==> src/rtl/mul16_seq_if.sv <==
// Operand/result handshake bundle for mul16_seq.
// The master drives operands and accepts results; the slave is the multiplier.
interface mul16_seq_if;
  logic        in_valid;
  logic        in_ready;
  logic [15:0] a;
  logic [15:0] b;
  logic        out_valid;
  logic        out_ready;
  logic [15:0] product;

  modport master (
    output in_valid, a, b, out_ready,
    input  in_ready, out_valid, product
  );

  modport slave (
    input  in_valid, a, b, out_ready,
    output in_ready, out_valid, product
  );
endinterface

==> src/rtl/mul16_seq.sv <==
// Sequential 16x16 shift-add multiplier giving the low 16 bits of a*b.
// Every accumulation goes through one add16; the loop ends once no multiplier bits remain.
module mul16_seq (
  input  logic        clk,
  input  logic        reset,
  mul16_seq_if.slave  bus
);

  typedef enum logic [1:0] {
    IDLE,
    BUSY,
    DONE
  } stateT;

  stateT       r_state;
  logic [15:0] r_mcand;
  logic [15:0] r_mplier;
  logic [15:0] r_acc;
  logic        r_inReady;
  logic        r_outValid;

  logic [15:0] w_addend;
  logic [15:0] w_sum;

  assign w_addend = r_mplier[0] ? r_mcand : 16'h0000;

  add16 u_add16 (
    .i_x   (r_acc),
    .i_y   (w_addend),
    .o_sum (w_sum)
  );

  // Handshake flags are registered alongside the state so they never glitch.
  always_ff @(posedge clk) begin
    if (reset) begin
      r_state    <= IDLE;
      r_mcand    <= 16'h0000;
      r_mplier   <= 16'h0000;
      r_acc      <= 16'h0000;
      r_inReady  <= 1'b1;
      r_outValid <= 1'b0;
    end else begin
      case (r_state)
        IDLE: begin
          if (bus.in_valid) begin
            r_mcand   <= bus.a;
            r_mplier  <= bus.b;
            r_acc     <= 16'h0000;
            r_state   <= BUSY;
            r_inReady <= 1'b0;
          end
        end
        BUSY: begin
          r_acc    <= w_sum;
          r_mcand  <= {r_mcand[14:0], 1'b0};
          r_mplier <= {1'b0, r_mplier[15:1]};
          // Finish as soon as the shifted-out multiplier has nothing left.
          if (r_mplier[15:1] == 15'h0000) begin
            r_state    <= DONE;
            r_outValid <= 1'b1;
          end
        end
        DONE: begin
          if (bus.out_ready) begin
            r_state    <= IDLE;
            r_outValid <= 1'b0;
            r_inReady  <= 1'b1;
          end
        end
        default: begin
          r_state    <= IDLE;
          r_inReady  <= 1'b1;
          r_outValid <= 1'b0;
        end
      endcase
    end
  end

  assign bus.in_ready  = r_inReady;
  assign bus.out_valid = r_outValid;
  assign bus.product   = r_acc;

endmodule

// Gate-level 16-bit ripple-carry adder, modulo 2^16 with no carry out.
module add16 (
  input  logic [15:0] i_x,
  input  logic [15:0] i_y,
  output logic [15:0] o_sum
);

  logic [15:0] w_carry;

  assign w_carry[0] = 1'b0;

  genvar gi;
  for (gi = 0; gi < 16; gi++) begin : gBit
    assign o_sum[gi] = i_x[gi] ^ i_y[gi] ^ w_carry[gi];
    if (gi < 15) begin : gCarry
      assign w_carry[gi+1] = (i_x[gi] & i_y[gi]) | (w_carry[gi] & (i_x[gi] ^ i_y[gi]));
    end
  end

endmodule

==> src/flat_wrapper.sv <==
// flat-port wrapper written by rule: the top's interface ports become plain ports
module mul16_seq_flat 
  (clk, reset, bus_in_valid, bus_a, bus_b, bus_out_ready, bus_in_ready, bus_out_valid, bus_product);
  mul16_seq_if bus_i ();
  input  logic clk;
  input  logic reset;
  input wire logic [$bits(bus_i.in_valid)-1:0] bus_in_valid;
  input wire logic [$bits(bus_i.a)-1:0] bus_a;
  input wire logic [$bits(bus_i.b)-1:0] bus_b;
  input wire logic [$bits(bus_i.out_ready)-1:0] bus_out_ready;
  output wire logic [$bits(bus_i.in_ready)-1:0] bus_in_ready;
  output wire logic [$bits(bus_i.out_valid)-1:0] bus_out_valid;
  output wire logic [$bits(bus_i.product)-1:0] bus_product;
  assign bus_i.in_valid = bus_in_valid;
  assign bus_i.a = bus_a;
  assign bus_i.b = bus_b;
  assign bus_i.out_ready = bus_out_ready;
  assign bus_in_ready = bus_i.in_ready;
  assign bus_out_valid = bus_i.out_valid;
  assign bus_product = bus_i.product;
  mul16_seq u_core (.clk(clk), .reset(reset), .bus(bus_i));
endmodule
==> config.mk <==
export PLATFORM = ihp-sg13g2
export DESIGN_NAME = mul16_seq_flat
export DESIGN_NICKNAME = d
export VERILOG_FILES = /design/src/rtl/mul16_seq_if.sv /design/src/rtl/mul16_seq.sv /design/src/flat_wrapper.sv
export SDC_FILE = /design/constraint.sdc
export NUM_CORES = 1
export LEC_CHECK = 0
export BUFFER_PORTS_ARGS = -buffer_cell sg13g2_buf_2
export CORE_MARGIN = 22
export CORE_UTILIZATION = 40
export DETAILED_ROUTE_END_ITERATION = 16
export HOLD_SLACK_MARGIN = 0.05
export PLACE_DENSITY_LB_ADDON = 0.25
export SLEW_MARGIN = 20
export SYNTH_ARGS = -nofsm -noshare
export SYNTH_HDL_FRONTEND = slang
export SYNTH_SLANG_ARGS = --single-unit
==> constraint.sdc <==
create_clock -name clk -period 2.59 [get_ports clk]
set_input_delay 0.3885 -clock clk [delete_from_list [all_inputs] [get_ports clk]]
set_output_delay 0.3885 -clock clk [all_outputs]
set_load 0.05 [all_outputs]
* After elaboration in Yosys (flattened, before gate mapping) *
Cells that the tools add are included.

cells by class
  bitwise operators = 76
  equal/unequal tests = 5
  reductions and logical operators = 7
  multiplexer cells = 17

operator list
  kind                                                 number
  case mux 16 bit (2 select lines)                     3
  2-to-1 mux 16 bit                                    4
  bitwise XOR 1 bit                                    31
  bitwise AND 1 bit                                    29
  logical NOT 15 bit                                   1
  OR 1 bit                                             14
  AND reduction 3 bit                                  3
  2-to-1 mux 2 bit                                     3
  case mux 1 bit (3 select lines)                      2
  case mux 2 bit (3 select lines)                      1
  2-to-1 mux 1 bit                                     4
  != test 2 bit, second input constant                 2
  equality test 2 x 1 -> 1 bit, second input constant  1
  equality test 2 bit, second input constant           1
  logical NOT 2 bit                                    1
  != test 2 x 1 -> 1 bit, second input constant        1
  inverter 1 bit                                       2
  AND reduction 2 bit                                  1
  nonzero test 2 bit                                   1

word-level totals
  bits of input ports = 36
  register bits = 52
  output and inout port bits = 18
  word-level logic and storage cells = 111

* Depth between registers and ports, before layout *
Gate-level depths: netlist of run 1.

  word-level depth = 32
  gate-level depth with buffers = 14
  mapped depth without buffers = 12

* Hierarchy *
Synthesis of run 1 repeated with hierarchy kept, for this count alone.

second synthesis, totals
  cell total of the unflattened synthesis = 397
  area total of the unflattened synthesis = 6191.8 sq um

by module, submodules not included
  module     cells an instance  area each (sq um)  times used  seq. area each (sq um)
  mul16_seq  272                4901.8             1           2547.4
  add16      125                1290.0             1           0.0

* Least setup slack after synthesis of run 1 *
No wires, ideal clock.

  path type = flip-flop to flip-flop
  start point = reg u_core.r_acc[0] (netlist: u_core.bus.product[0])
  end point = reg u_core.r_acc[14] (netlist: u_core.bus.product[14])
  path buffers = 0
  stages on the path, launching flop included = 13
  setup slack = 633 ps
  data arrival time = 1835 ps
  data required time = 2468 ps
  library setup time = 122 ps
  clock period less this slack = 1957 ps
  cell sequence = dfrbpq_1 -> nand2_1 -> nor3_1 -> o21ai_1 -> a21o_2 -> nand4_1 -> a221oi_1 -> o21ai_1 -> nand2b_2 -> a221oi_1 -> mux2_1 -> or4_1 -> nand3_1

between the ends
  word-level cells in the longest chain between the ends = 29

ends and longest elaborated chain
  element                           line              text
  start, declared                   mul16_seq.sv:18   logic [15:0] r_acc;
  start signal, assigned            mul16_seq.sv:54   r_acc <= w_sum;
  bitwise AND 1 bit (2 in series)   mul16_seq.sv:100  assign w_carry[gi+1] = (i_x[gi] & i_y[gi]) | (w_carry[gi] & (i_x[gi] ^ i_y[gi]));
  OR 1 bit                          mul16_seq.sv:100
  bitwise AND 1 bit                 mul16_seq.sv:100
  OR 1 bit                          mul16_seq.sv:100
  bitwise AND 1 bit                 mul16_seq.sv:100
  OR 1 bit                          mul16_seq.sv:100
  bitwise AND 1 bit                 mul16_seq.sv:100
  OR 1 bit                          mul16_seq.sv:100
  [12 not listed]                   n/a
  bitwise AND 1 bit                 mul16_seq.sv:100
  OR 1 bit                          mul16_seq.sv:100
  bitwise AND 1 bit                 mul16_seq.sv:100
  OR 1 bit                          mul16_seq.sv:100
  bitwise AND 1 bit                 mul16_seq.sv:100
  OR 1 bit                          mul16_seq.sv:100
  bitwise XOR 1 bit                 mul16_seq.sv:98   assign o_sum[gi] = i_x[gi] ^ i_y[gi] ^ w_carry[gi];
  case mux 16 bit (2 select lines)  mul16_seq.sv:43   case (r_state)

Every way passes these cells.
A chain may end at the register's enable or synchronous reset.

* Worst setup path after layout of run 1 *
  start point = reg u_core.r_mcand[2]
  end point = reg u_core.r_acc[14] (netlist: u_core.bus.product[14])

between the ends
  word-level cells in the longest chain between the ends = 28
  elaborated cells between the ends (all ways) = 29
  those cells by class = mux (2); bitwise (27)

ends and longest elaborated chain
  element                               line              text
  start, declared                       mul16_seq.sv:16   logic [15:0] r_mcand;
  start signal, assigned                mul16_seq.sv:46   r_mcand <= bus.a;
  start signal, assigned                mul16_seq.sv:55   r_mcand <= {r_mcand[14:0], 1'b0};
  2-to-1 mux 16 bit (*)                 mul16_seq.sv:25   assign w_addend = r_mplier[0] ? r_mcand : 16'h0000;
  bitwise XOR 1 bit                     mul16_seq.sv:100
  bitwise AND 1 bit                     mul16_seq.sv:100
  OR 1 bit (*)                          mul16_seq.sv:100
  bitwise AND 1 bit (*)                 mul16_seq.sv:100
  OR 1 bit (*)                          mul16_seq.sv:100
  bitwise AND 1 bit (*)                 mul16_seq.sv:100
  OR 1 bit (*)                          mul16_seq.sv:100
  [12 not listed]                       n/a
  bitwise AND 1 bit (*)                 mul16_seq.sv:100
  OR 1 bit (*)                          mul16_seq.sv:100
  bitwise AND 1 bit (*)                 mul16_seq.sv:100
  OR 1 bit (*)                          mul16_seq.sv:100
  bitwise AND 1 bit (*)                 mul16_seq.sv:100
  OR 1 bit (*)                          mul16_seq.sv:100
  bitwise XOR 1 bit (*)                 mul16_seq.sv:98
  case mux 16 bit (2 select lines) (*)  mul16_seq.sv:43

Mark *: on every way between the ends. The rest lies on a longest branch, timed or not.

==> results of run 1 <==
## report_power, final
group / internal (W) / total (W) / switching, W
clock network: 0.000133 / 0.000318 / 0.000184
registers: 0.00114 / 0.00118 / 0.0000375
logic: 0.0000897 / 0.000248 / 0.000159
## cell usage in the layout (no fill, tap or decap), drive strengths merged, types with 7 or more instances in the layout
cell and instances:
o21ai 39, nand3 12, dfrbpq 52, a21oi 86, nand2b 9, buf 101, nor2 58, nand2 100
a22oi 11, or2 7, a21o 8, inv 20, tiehi 52, nor3 8
## path summary, 6_finish.rpt
check / end / depth (start not counted)
max: u_core.bus.product[14]$_SDFFE_PP0P_ / 12
min: u_core.r_mplier[13]$_SDFFE_PP0P_ / 2
max reg2reg: u_core.bus.product[14]$_SDFFE_PP0P_ / 12
min reg2reg: u_core.r_mplier[13]$_SDFFE_PP0P_ / 2
## final cells by class
type                    instances  area, sq um
clock buffers                   9        130.6
clock inverters                 4        21.77
fillers                      1017         8373
inverters                      16        87.09
multi-input cells             380         3386
flip-flops and latches         52         2547
tie cells                      52        377.4
repair buffers                 92        763.9
## worst max-delay path, delay by kind of cell (launching register included)
kind            cells  cell delay, ns
compound gates      6            1.00
flops               1            0.23
mux                 1            0.22
simple gates        5            0.62
## metal layers
metal / wire length (um) / GRT usage, %
Metal2: 7315 / 16.41
Metal3: 5442 / 9.506
Metal5: 0 / 0
Metal4: 337 / 0
## logic make-up after synthesis
| group | count (synthesis) | share of synthesized area, % |
|---|---|---|
| AND/OR/NAND/NOR | 217 | 27.36 |
| AO/OA/AOI/OAI | 150 | 22.72 |
| buffers and inverters | 60 | 6.511 |
| flip-flops | 52 | 40.09 |
| XOR/XNOR | 9 | 2.056 |
| multiplexers | 4 | 1.142 |
| other | 1 | 0.1142 |
## through the flow
step                      cell area, sq um  hold slack (ns)  setup WS (ns)  std cells
after floorplan                       6724           0.2938         0.6328        544
after global placement                7161           0.3073         0.5893        592
after detailed placement              7161           0.3150         0.4370        592
after CTS                             7314           0.3308         0.4178        605
after global routing                  7314           0.3366         0.2881        605
final                                 7314           0.3293         0.4080        605
## registers in the layout, indices dropped and copies added, names as in the netlist
signal and count:
u_core.bus.product 16, u_core.r_mcand 16, u_core.r_mplier 16, u_core.r_state 2
u_core.bus.in_ready 1, u_core.bus.out_valid 1
==> results.md, run 1 <==
- Cell variety after synth: 31
- Post-CTS setup buffers: 0
- Yosys reg bits: 52
- DR vias/cell: 5.686
- Initial DRC Count: 201
- Largest net degree at the start of global routing: 9
- Vert. Die Dim: 170.0 um
- Total core area: 15690 sq um
- CP max stage cell: a221oi_1
- Initial core utilization: 40.50%
- Max-slew headroom: 84.09%
- Top_reg_cell synth: dfrbpq_1
- Cell Area, Synth: 6354 sq um
- Largest fanout on the critical path: 5
- Most frequent cell after synthesis: nand2_1
- Fin util: 46.62%
- CP Class: register to register
- RD Place Congestion: 0.5092
- Hold crit path type: register to register
- Clk slew on worst S/H paths: 0.05 ns
- Via Count: 3440
- Setup crit end kind: register
- CTS tree: done
- Mean post-synth cell area: 12.89 sq um
- Maximum vdd ir drop: 3.449 mV
- R2r setup slk: 0.41 ns
- Routed wire length: 13100 um
- Remaining global-route overflow: 0
- Final clock period utilization by the worst path: 84.25%
- Min-delay src: u_core.r_mplier[13]$_SDFFE_PP0P_
- N_diodes: 0
- Yosys warnings: 1
- Pwr Total: 0.001748 W
- Post-synth top area cell: dfrbpq_1
- Cts bufs inserted: 9
- Status: complete, no violations
- Max-slew violation total from the final report: 0
- Via count of the first global-routing pass: 3455
- Max-fanout violation count: 0
- Die width: 170.0 um
- Largest cells by area after synthesis: dfrbpq_1 40%, a21oi_1 12%, nand2_1 11%
- Gate Count Post-Synth: 493
- First-pass GRT wire length: 21320 um
- Crit-path cells: nor2_2, o21ai_1, o21ai_1, a21o_2, nand4_1, a221oi_1, o21ai_1, nand2b_2, a221oi_1, mux2_1, or4_1, nand3_1
- Clock Skew: 0.007011 ns
- WP data required: 2.71 ns
- Post-synth top cells: 100 x nand2_1, 86 x a21oi_1, 56 x nor2_1, 52 x dfrbpq_1, 40 x buf_1
- Yosys top cell area share: 40.09%
- Crit path from: u_core.r_mcand[2]$_SDFFE_PP0P_
- Static Leak: 537.7 nW
- Crit path largest cell delay: 0.31 ns
- Detail Route Antenna Nets: 0
- Worst Path Arrival: 2.30 ns
- Setup_tns: 0 ns
- Antenna violations before repair: 0
- Synthesis-to-finish area growth: 15.11%
- DIE AREA: 28910 sq um
- # Taps: 0
- Startpoint types: register
- Setup violators final: 0
- Worst r2r src: u_core.r_mcand[2]$_SDFFE_PP0P_
- Ports: 54
- Most Frequent Cell on Critical Path: o21ai_1
- Min Tclk post-route: 2.182 ns
- Post-CTS sizing: 0
- Max Cap Violations: 0
- CTS max path bufs: 2
- RSZ-0062 raised after global routing: no
- GRT Overall Usage: 6.276%
- Num rows: 33
- DRC violations left: 0
- Worst Tran Pin Value: 0.3990 ns
- Post-layout nets: 639
- Clock Latency Late Sink: 0.24 ns
- H-tree depth: 3
- Final hold violations: 0
- Port bufs: 53
- Pwr dens: 238.9 nW/um^2
- Share of layout cells above drive strength 1: 11.07%
- Dpl hpwl: 10500 um
- CTS Sinks: 52
- Fmax: 0.4583 GHz
- Avg WL per Cell: 21.64 um
- Seq/Total Area, Yosys: 40.09%
- # hold bufs at CTS: 0
- First-pass detailed-route iteration total: 4
- Root Driver: buf_4
(Power assumes the default switching activity.)
==> run 2: changes to the inputs <==
- ABC_AREA: unset -> 1
- clock period: 2.59 -> 1.75 ns (I/O delays scaled with it)
==> results.md, run 2 <==
- Status: complete, but fails checks
- Failing checks: setup timing
- Die width: 161.5 um (-5.0%)
- Max-slew violation total from the final report: 0 (unchanged)
- CTS Sinks: 52 (unchanged)
- Largest cells by area after synthesis: dfrbpq_1 46%, a21oi_1 18%, o21ai_1 7.4%
- Yosys warnings: 1 (unchanged)
- Max-slew headroom: 90.02% (+5.9 points)
- DIE AREA: 26080 sq um (-9.8%)
- Min Tclk post-route: 2.038 ns (-0.1443 ns)
- Mean post-synth cell area: 15.00 sq um (+16%)
- CP max stage cell: dfrbpq_2
- Cell area after layout: 7210 sq um (-1.4%)
- RSZ-0062 raised after global routing: yes
- First-pass GRT wire length: 19270 um (-9.6%)
- Total core area: 13280 sq um (-15%)
- Most frequent cell after synthesis: a21oi_1
- RD Place Congestion: 0.5099 (+0.14%)
- Max-fanout violation count: 0 (unchanged)
- Pwr dens: 353.9 nW/um^2 (+48%)
- Post-synth top cells: 107 x a21oi_1, 52 x dfrbpq_1, 45 x o21ai_1, 31 x nor2b_1, 26 x nand2_1
- Cell Area, Synth: 5521 sq um (-13%)
- Via Count: 3183 (-7.5%)
- Worst Tran Pin Value: 0.2503 ns (-0.1487 ns)
- Seq/Total Area, Yosys: 46.14% (+6.0 points)
- Static Leak: 406.7 nW (-24%)
- Largest fanout on the critical path: 6 (+1)
- GRT Overall Usage: 6.457% (+0.18 points)
- Hold crit path type: input pin to register
- Hold Slack: 0.2243 ns (-0.1050 ns)
- Most frequent cells in the layout: 115 x buf_1, 104 x a21oi_1, 67 x buf_2
- Maximum vdd ir drop: 6.003 mV (+74%)
- Routed wire length: 12210 um (-6.7%)
- WP data required: 1.86 ns (-0.85 ns)
- Root Driver: buf_4
- Fillers: 797 (-22%)
- Layout Cells excl Fill: 590 (-2.5%)
- First-pass detailed-route iteration total: 4 (unchanged)
- Ports: 54 (unchanged)
- Synthesis-to-finish area growth: 30.59%
- Fin util: 54.29% (+7.7 points)
- Post-Place Cells: 524 (-11%)
- Post-layout nets: 621 (-2.8%)
- CTS tree: done
- Setup crit end kind: register
- N_diodes: 0 (unchanged)
- Cell variety after synth: 22 (-29%)
- Largest net degree at the start of global routing: 9 (unchanged)
- Clock Latency Late Sink: 0.24 ns (about the same)
- DRC violations left: 0 (unchanged)
- H-tree depth: 3 (unchanged)
- Cts bufs inserted: 9 (unchanged)
- Vert. Die Dim: 161.5 um (-5.0%)
- Gate Count Post-Synth: 368 (-25%)
- Detail Route Antenna Nets: 0 (unchanged)
- Port bufs: 53 (unchanged)
- Worst r2r src: u_core.r_mplier[0]$_SDFFE_PP0P_
- Setup violators final: 8 (+8)
- Antenna violations before repair: 0 (unchanged)
- Yosys reg bits: 52 (unchanged)
- Min-delay src: bus_a[0]
- CP Class: register to register
- Num rows: 30 (-9.1%)
- Top_reg_cell synth: dfrbpq_1
- Startpoint types: register
- Final clock period utilization by the worst path: 116.4% (+32 points)
- Post-synth top area cell: dfrbpq_1
- Placed cell areas: 6628 sq um (-7.4%)
- Clock Skew: 0.009824 ns (+0.002813 ns)
- # Taps: 0 (unchanged)
- Leading cell type in the layout, fill and taps excluded: buf_1
- Dpl hpwl: 8900 um (-15%)
- Worst Path Arrival: 2.15 ns (-0.15 ns)
- Share of layout cells above drive strength 1: 20.68% (+9.6 points)
- Most Frequent Cell on Critical Path: nand2_2
- Initial DRC Count: 207 (+3.0%)
- Fin worst setup slack: -0.2877 ns (-0.6957 ns)
- Via count of the first global-routing pass: 3170 (-8.2%)
- Crit path largest cell delay: 0.21 ns (-0.10 ns)
- Fmax: 0.4907 GHz (+7.1%)
- CTS max path bufs: 2 (unchanged)
- Remaining global-route overflow: 0 (unchanged)
- Max Cap Violations: 0 (unchanged)
- Yosys top cell area share: 46.14% (+6.0 points)
- Avg WL per Cell: 20.70 um (-4.4%)
- Initial core utilization: 41.57% (+1.1 points)
- Crit path from: u_core.r_mplier[0]$_SDFFE_PP0P_
- Clk slew on worst S/H paths: 0.06 ns (about the same)
- DR vias/cell: 5.395 (-5.1%)
- Final hold violations: 0 (unchanged)
[run 2: cell types whose count changed in the layout (fill, tap and decap cells not counted), sizes merged, moves of 6 or more]
cell | previous run | this run
or2 | 7 | 0
nand3 | 12 | 19
a221oi | 6 | 0
nand2 | 100 | 50
nor3 | 8 | 1
buf | 101 | 191
nand2b | 9 | 1
nor2b | 3 | 44
o21ai | 39 | 45
a22oi | 11 | 3
a21o | 8 | 0
a21oi | 86 | 107
nor2 | 58 | 6
inv | 20 | 13
[run 2: per-stage QoR]
stage	setup TNS, ns	worst slack (ns)	total power, W
final	-1.403	-0.2877	0.002552
after global routing	-2.633	-0.4440	0.002653
after CTS	-0.4924	-0.1331	0.002558
after detailed placement	-0.4591	-0.2030	0.002070
after global placement	-0.1556	-0.09065	0.002059
after floorplan	-0.6581	-0.2699	0.001979
[run 2: final cells by class]
class	count	area, sq um	share of cell area (%)
Tie cell	52	377.4	5.234
Inverter	9	50.80	0.7046
Sequential cell	52	2555	35.43
Timing Repair Buffer	179	1421	19.70
Clock inverter	4	21.77	0.3020
Clock buffer	12	152.4	2.114
Multi-Input combinational cell	282	2633	36.51
[run 2: worst max-delay path: cells and delay by family, from the launching register on]
kind | cells | cell delay, ns
AND/OR/NAND/NOR | 28 | 1.37
flip-flops | 1 | 0.21
buffers and inverters | 1 | 0.11
AO/OA/AOI/OAI | 2 | 0.23
[run 2: where the power goes]
part           switching (W)  internal, W  total (W)
registers          0.0000445      0.00170    0.00174
logic               0.000197     0.000119   0.000316
clock network       0.000278     0.000216   0.000494
total               0.000520      0.00203    0.00255
[run 2: cells by family after synthesis]
kind of cell / synth area share [%]
and+or+nand+nor: 21.49
AOI/OAI and AO/OA: 25.57
buffers and inverters: 6.408
other: 0.1315
xor gates and xnor gates: 0.2629
DFF: 46.14
[run 2: layer usage]
layer | vias to the layer above | GRT usage, % | share of wire (%) | routed length (um)
Metal1 | 1706 | - | - | -
Metal2 | 1379 | 17.27 | 56 | 6786
Metal3 | 98 | 9.234 | 40 | 4925
Metal4 | 0 | 0.3157 | 4.1 | 502
Metal5 | - | 0 | 0 | 0
[run 2: final timing paths]
path | cells after the start | slack (ns) | end
max | 31 | -0.29 | u_core.bus.product[15]$_SDFFE_PP0P_
min reg2reg | 2 | 0.32 | u_core.bus.out_valid$_SDFFE_PP0P_
max reg2reg | 31 | -0.29 | u_core.bus.product[15]$_SDFFE_PP0P_
min | 3 | 0.22 | u_core.r_mcand[0]$_SDFFE_PP0P_
[run 2: what timing repair did]
action                                  CTS  global route
hold buffers                              0             0
setup buffers                            50            15
gates resized for setup                   5            14
endpoints found under the setup margin    4            10
pin swaps                                 2             7
==> run 3: changes to the inputs <==
- CTS_BUF_LIST: unset -> sg13g2_buf_8 sg13g2_buf_16
==> results.md, run 3 (synthesis gave the netlist of run 2 again) <==
- Status: complete, but fails checks
- Failing checks: setup timing
- R2R cell count: 32 (+3.2%)
- # Taps: 0 (unchanged)
- Min Tclk post-route: 2.050 ns (+0.01197 ns)
- Remaining global-route overflow: 0 (unchanged)
- DRC violations left: 0 (unchanged)
- Setup crit end kind: register
- Routed wire length: 12110 um (-0.84%)
- N_diodes: 0 (unchanged)
- Max-fanout violation count: 0 (unchanged)
- RSZ-0062 raised after global routing: yes
- Via count of the first global-routing pass: 3186 (+0.50%)
- Synthesis-to-finish area growth: 31.32%
- Reg power frac: 63.3% (-4.9 points)
- RD Place Congestion: 0.5099 (unchanged)
- Final clock period utilization by the worst path: 117.1% (+0.68 points)
- CTS Sinks: 52 (unchanged)
- First-pass detailed-route iteration total: 4 (unchanged)
- Cts bufs inserted: 9 (unchanged)
- Initial DRC Count: 170 (-18%)
- Crit path from: u_core.r_mplier[0]$_SDFFE_PP0P_
- Cell area after layout: 7250 sq um (+0.55%)
- Largest net degree at the start of global routing: 9 (unchanged)
- Setup_tns: -1.311 ns (+0.09109 ns)
- Clk slew on worst S/H paths: 0.03 ns (-0.03 ns)
- Most Frequent Cell on Critical Path: nand2_2
- Max-slew violation total from the final report: 0 (unchanged)
- Clock Latency Late Sink: 0.18 ns (-0.06 ns)
- H-tree depth: 3 (unchanged)
- CTS max path bufs: 2 (unchanged)
- Avg WL per Cell: 20.70 um (about the same)
- Worst Tran Pin Value: 0.2401 ns (-0.01020 ns)
- Leading cell type in the layout, fill and taps excluded: buf_1
- Via Count: 3147 (-1.1%)
- Num rows: 30 (unchanged)
- Placed cell areas: 6628 sq um (unchanged)
- Setup violators final: 7 (-1)
- Max Cap Violations: 0 (unchanged)
- First-pass GRT wire length: 19380 um (+0.56%)
- P_int: 0.002214 W (+9.0%)
- Clock Skew: 0.003845 ns (-0.005979 ns)
- Fin util: 54.59% (+0.30 points)
- # hold bufs at CTS: 0 (unchanged)
- CP max stage cell: dfrbpq_2
- R2r setup slk: -0.30 ns (about the same)
- Static Leak: 408.0 nW (+0.32%)
- Hold crit path type: input pin to register
- Ports: 54 (unchanged)
- DIE AREA: 26080 sq um (unchanged)
- Antenna violations before repair: 0 (unchanged)
- Worst setup path endpoint: u_core.bus.product[15]$_SDFFE_PP0P_
- Largest fanout on the critical path: 6 (unchanged)
- Dpl hpwl: 8900 um (unchanged)
- Fmax: 0.4879 GHz (-0.58%)
- Comb pwr share: 11.4% (-1.0 points)
- CP Class: register to register
- Post-layout nets: 616 (-0.81%)
- Root Driver: buf_8
- Maximum vdd ir drop: 10.03 mV (+67%)
- Detail Route Antenna Nets: 0 (unchanged)
- WP data required: 1.80 ns (-0.06 ns)
- Initial core utilization: 41.57% (unchanged)
- Crit path largest cell delay: 0.21 ns (about the same)
- Total core area: 13280 sq um (unchanged)
- Sw frac: 19.89% (-0.48 points)
- Switching pwr: 0.0005500 W (+5.8%)
- Vert. Die Dim: 161.5 um (unchanged)
- Startpoint types: register
- Most frequent cells in the layout: 107 x buf_1, 104 x a21oi_1, 67 x buf_2
- Fin worst setup slack: -0.2997 ns (-0.01197 ns)
- Worst Path Arrival: 2.10 ns (-0.05 ns)
- GRT Overall Usage: 6.526% (+0.069 points)
- Die width: 161.5 um (unchanged)
- Final hold violations: 0 (unchanged)
- Reg2reg end: u_core.bus.product[15]$_SDFFE_PP0P_
- Pwr dens: 381.3 nW/um^2 (+7.8%)
- Max-slew headroom: 90.42% (+0.41 points)
- Worst r2r src: u_core.r_mplier[0]$_SDFFE_PP0P_
- Share of layout cells above drive strength 1: 20.85% (+0.18 points)
- DR vias/cell: 5.379 (-0.29%)
- Port bufs: 53 (unchanged)
- Clk pwr share: 25.3% (+5.9 points)
- CTS tree: done
## run 3: cell count changes in the layout (fill, tap and decap cells not counted), sizes merged
cell and delta:
inv +3, buf -8
## run 3: worst min path at each step
stage | startpoint | to | slack, ns | cells after the start
finish | bus_a[0] | u_core.r_mcand[0]$_SDFFE_PP0P_ | 0.29 | 3
global route | bus_b[15] | u_core.r_mplier[15]$_SDFFE_PP0P_ | 0.28 | 3
detailed placement | u_core.bus.out_valid$_SDFFE_PP0P_ | u_core.bus.out_valid$_SDFFE_PP0P_ | 0.31 | 2
floorplan | u_core.r_mplier[15]$_SDFFE_PP0P_ | u_core.r_mplier[15]$_SDFFE_PP0P_ | 0.30 | 2
CTS | bus_a[0] | u_core.r_mcand[0]$_SDFFE_PP0P_ | 0.28 | 3
global placement | u_core.bus.out_valid$_SDFFE_PP0P_ | u_core.bus.out_valid$_SDFFE_PP0P_ | 0.30 | 2
## run 3: what timing repair did
action / 4_1_cts / 5_1_grt
resized for setup: 5 / 14
pin swaps: 2 / 9
setup endpoints to repair: 4 / 10
setup buffers: 50 / 15
## run 3: final cells by class
cell class              instances  area, sq um
tie cells                      52        377.4
multi-input cells             282         2633
inverters                       9        50.80
fillers                       788         6031
repair buffers                174         1384
clock inverters                 7        38.10
flip-flops and latches         52         2555
clock buffers                   9        212.3
## run 3: critical path, delay by kind of cell, from the launching register on
family,cells,cell delay (ns)
compound gates,2,0.16
buf+inv,2,0.20
simple gates,28,1.35
flops,1,0.21
## run 3: power groups by stage
stage | Combinational (W) | Sequential [W] | Clock, W
2_1_floorplan | 0.000215 | 0.00176 | 0
3_3_place_gp | 0.000297 | 0.00176 | 0
3_5_place_dp | 0.000306 | 0.00176 | 0
4_1_cts | 0.000310 | 0.00175 | 0.000721
5_1_grt | 0.000355 | 0.00176 | 0.000759
6_report | 0.000316 | 0.00175 | 0.000699
## run 3: per-layer routing
| layer | vias up | wire length, um | global-route usage, % |
|---|---|---|---|
| Metal5 | - | 0 | 0 |
| Metal2 | 1348 | 6813 | 17.49 |
| Metal1 | 1698 | - | - |
| Metal3 | 101 | 4907 | 9.194 |
| Metal4 | 0 | 390 | 0.4735 |
## run 3: per-stage QoR
step	setup slack, ns	instances	power, W	hold slack, ns
detailed placement	-0.2030	524	0.002070	0.3055
global route	-0.4711	585	0.002871	0.2832
floorplan	-0.2699	419	0.001979	0.3010
CTS	-0.1290	590	0.002779	0.2828
finish	-0.2997	585	0.002765	0.2919
global placement	-0.09065	524	0.002059	0.3003
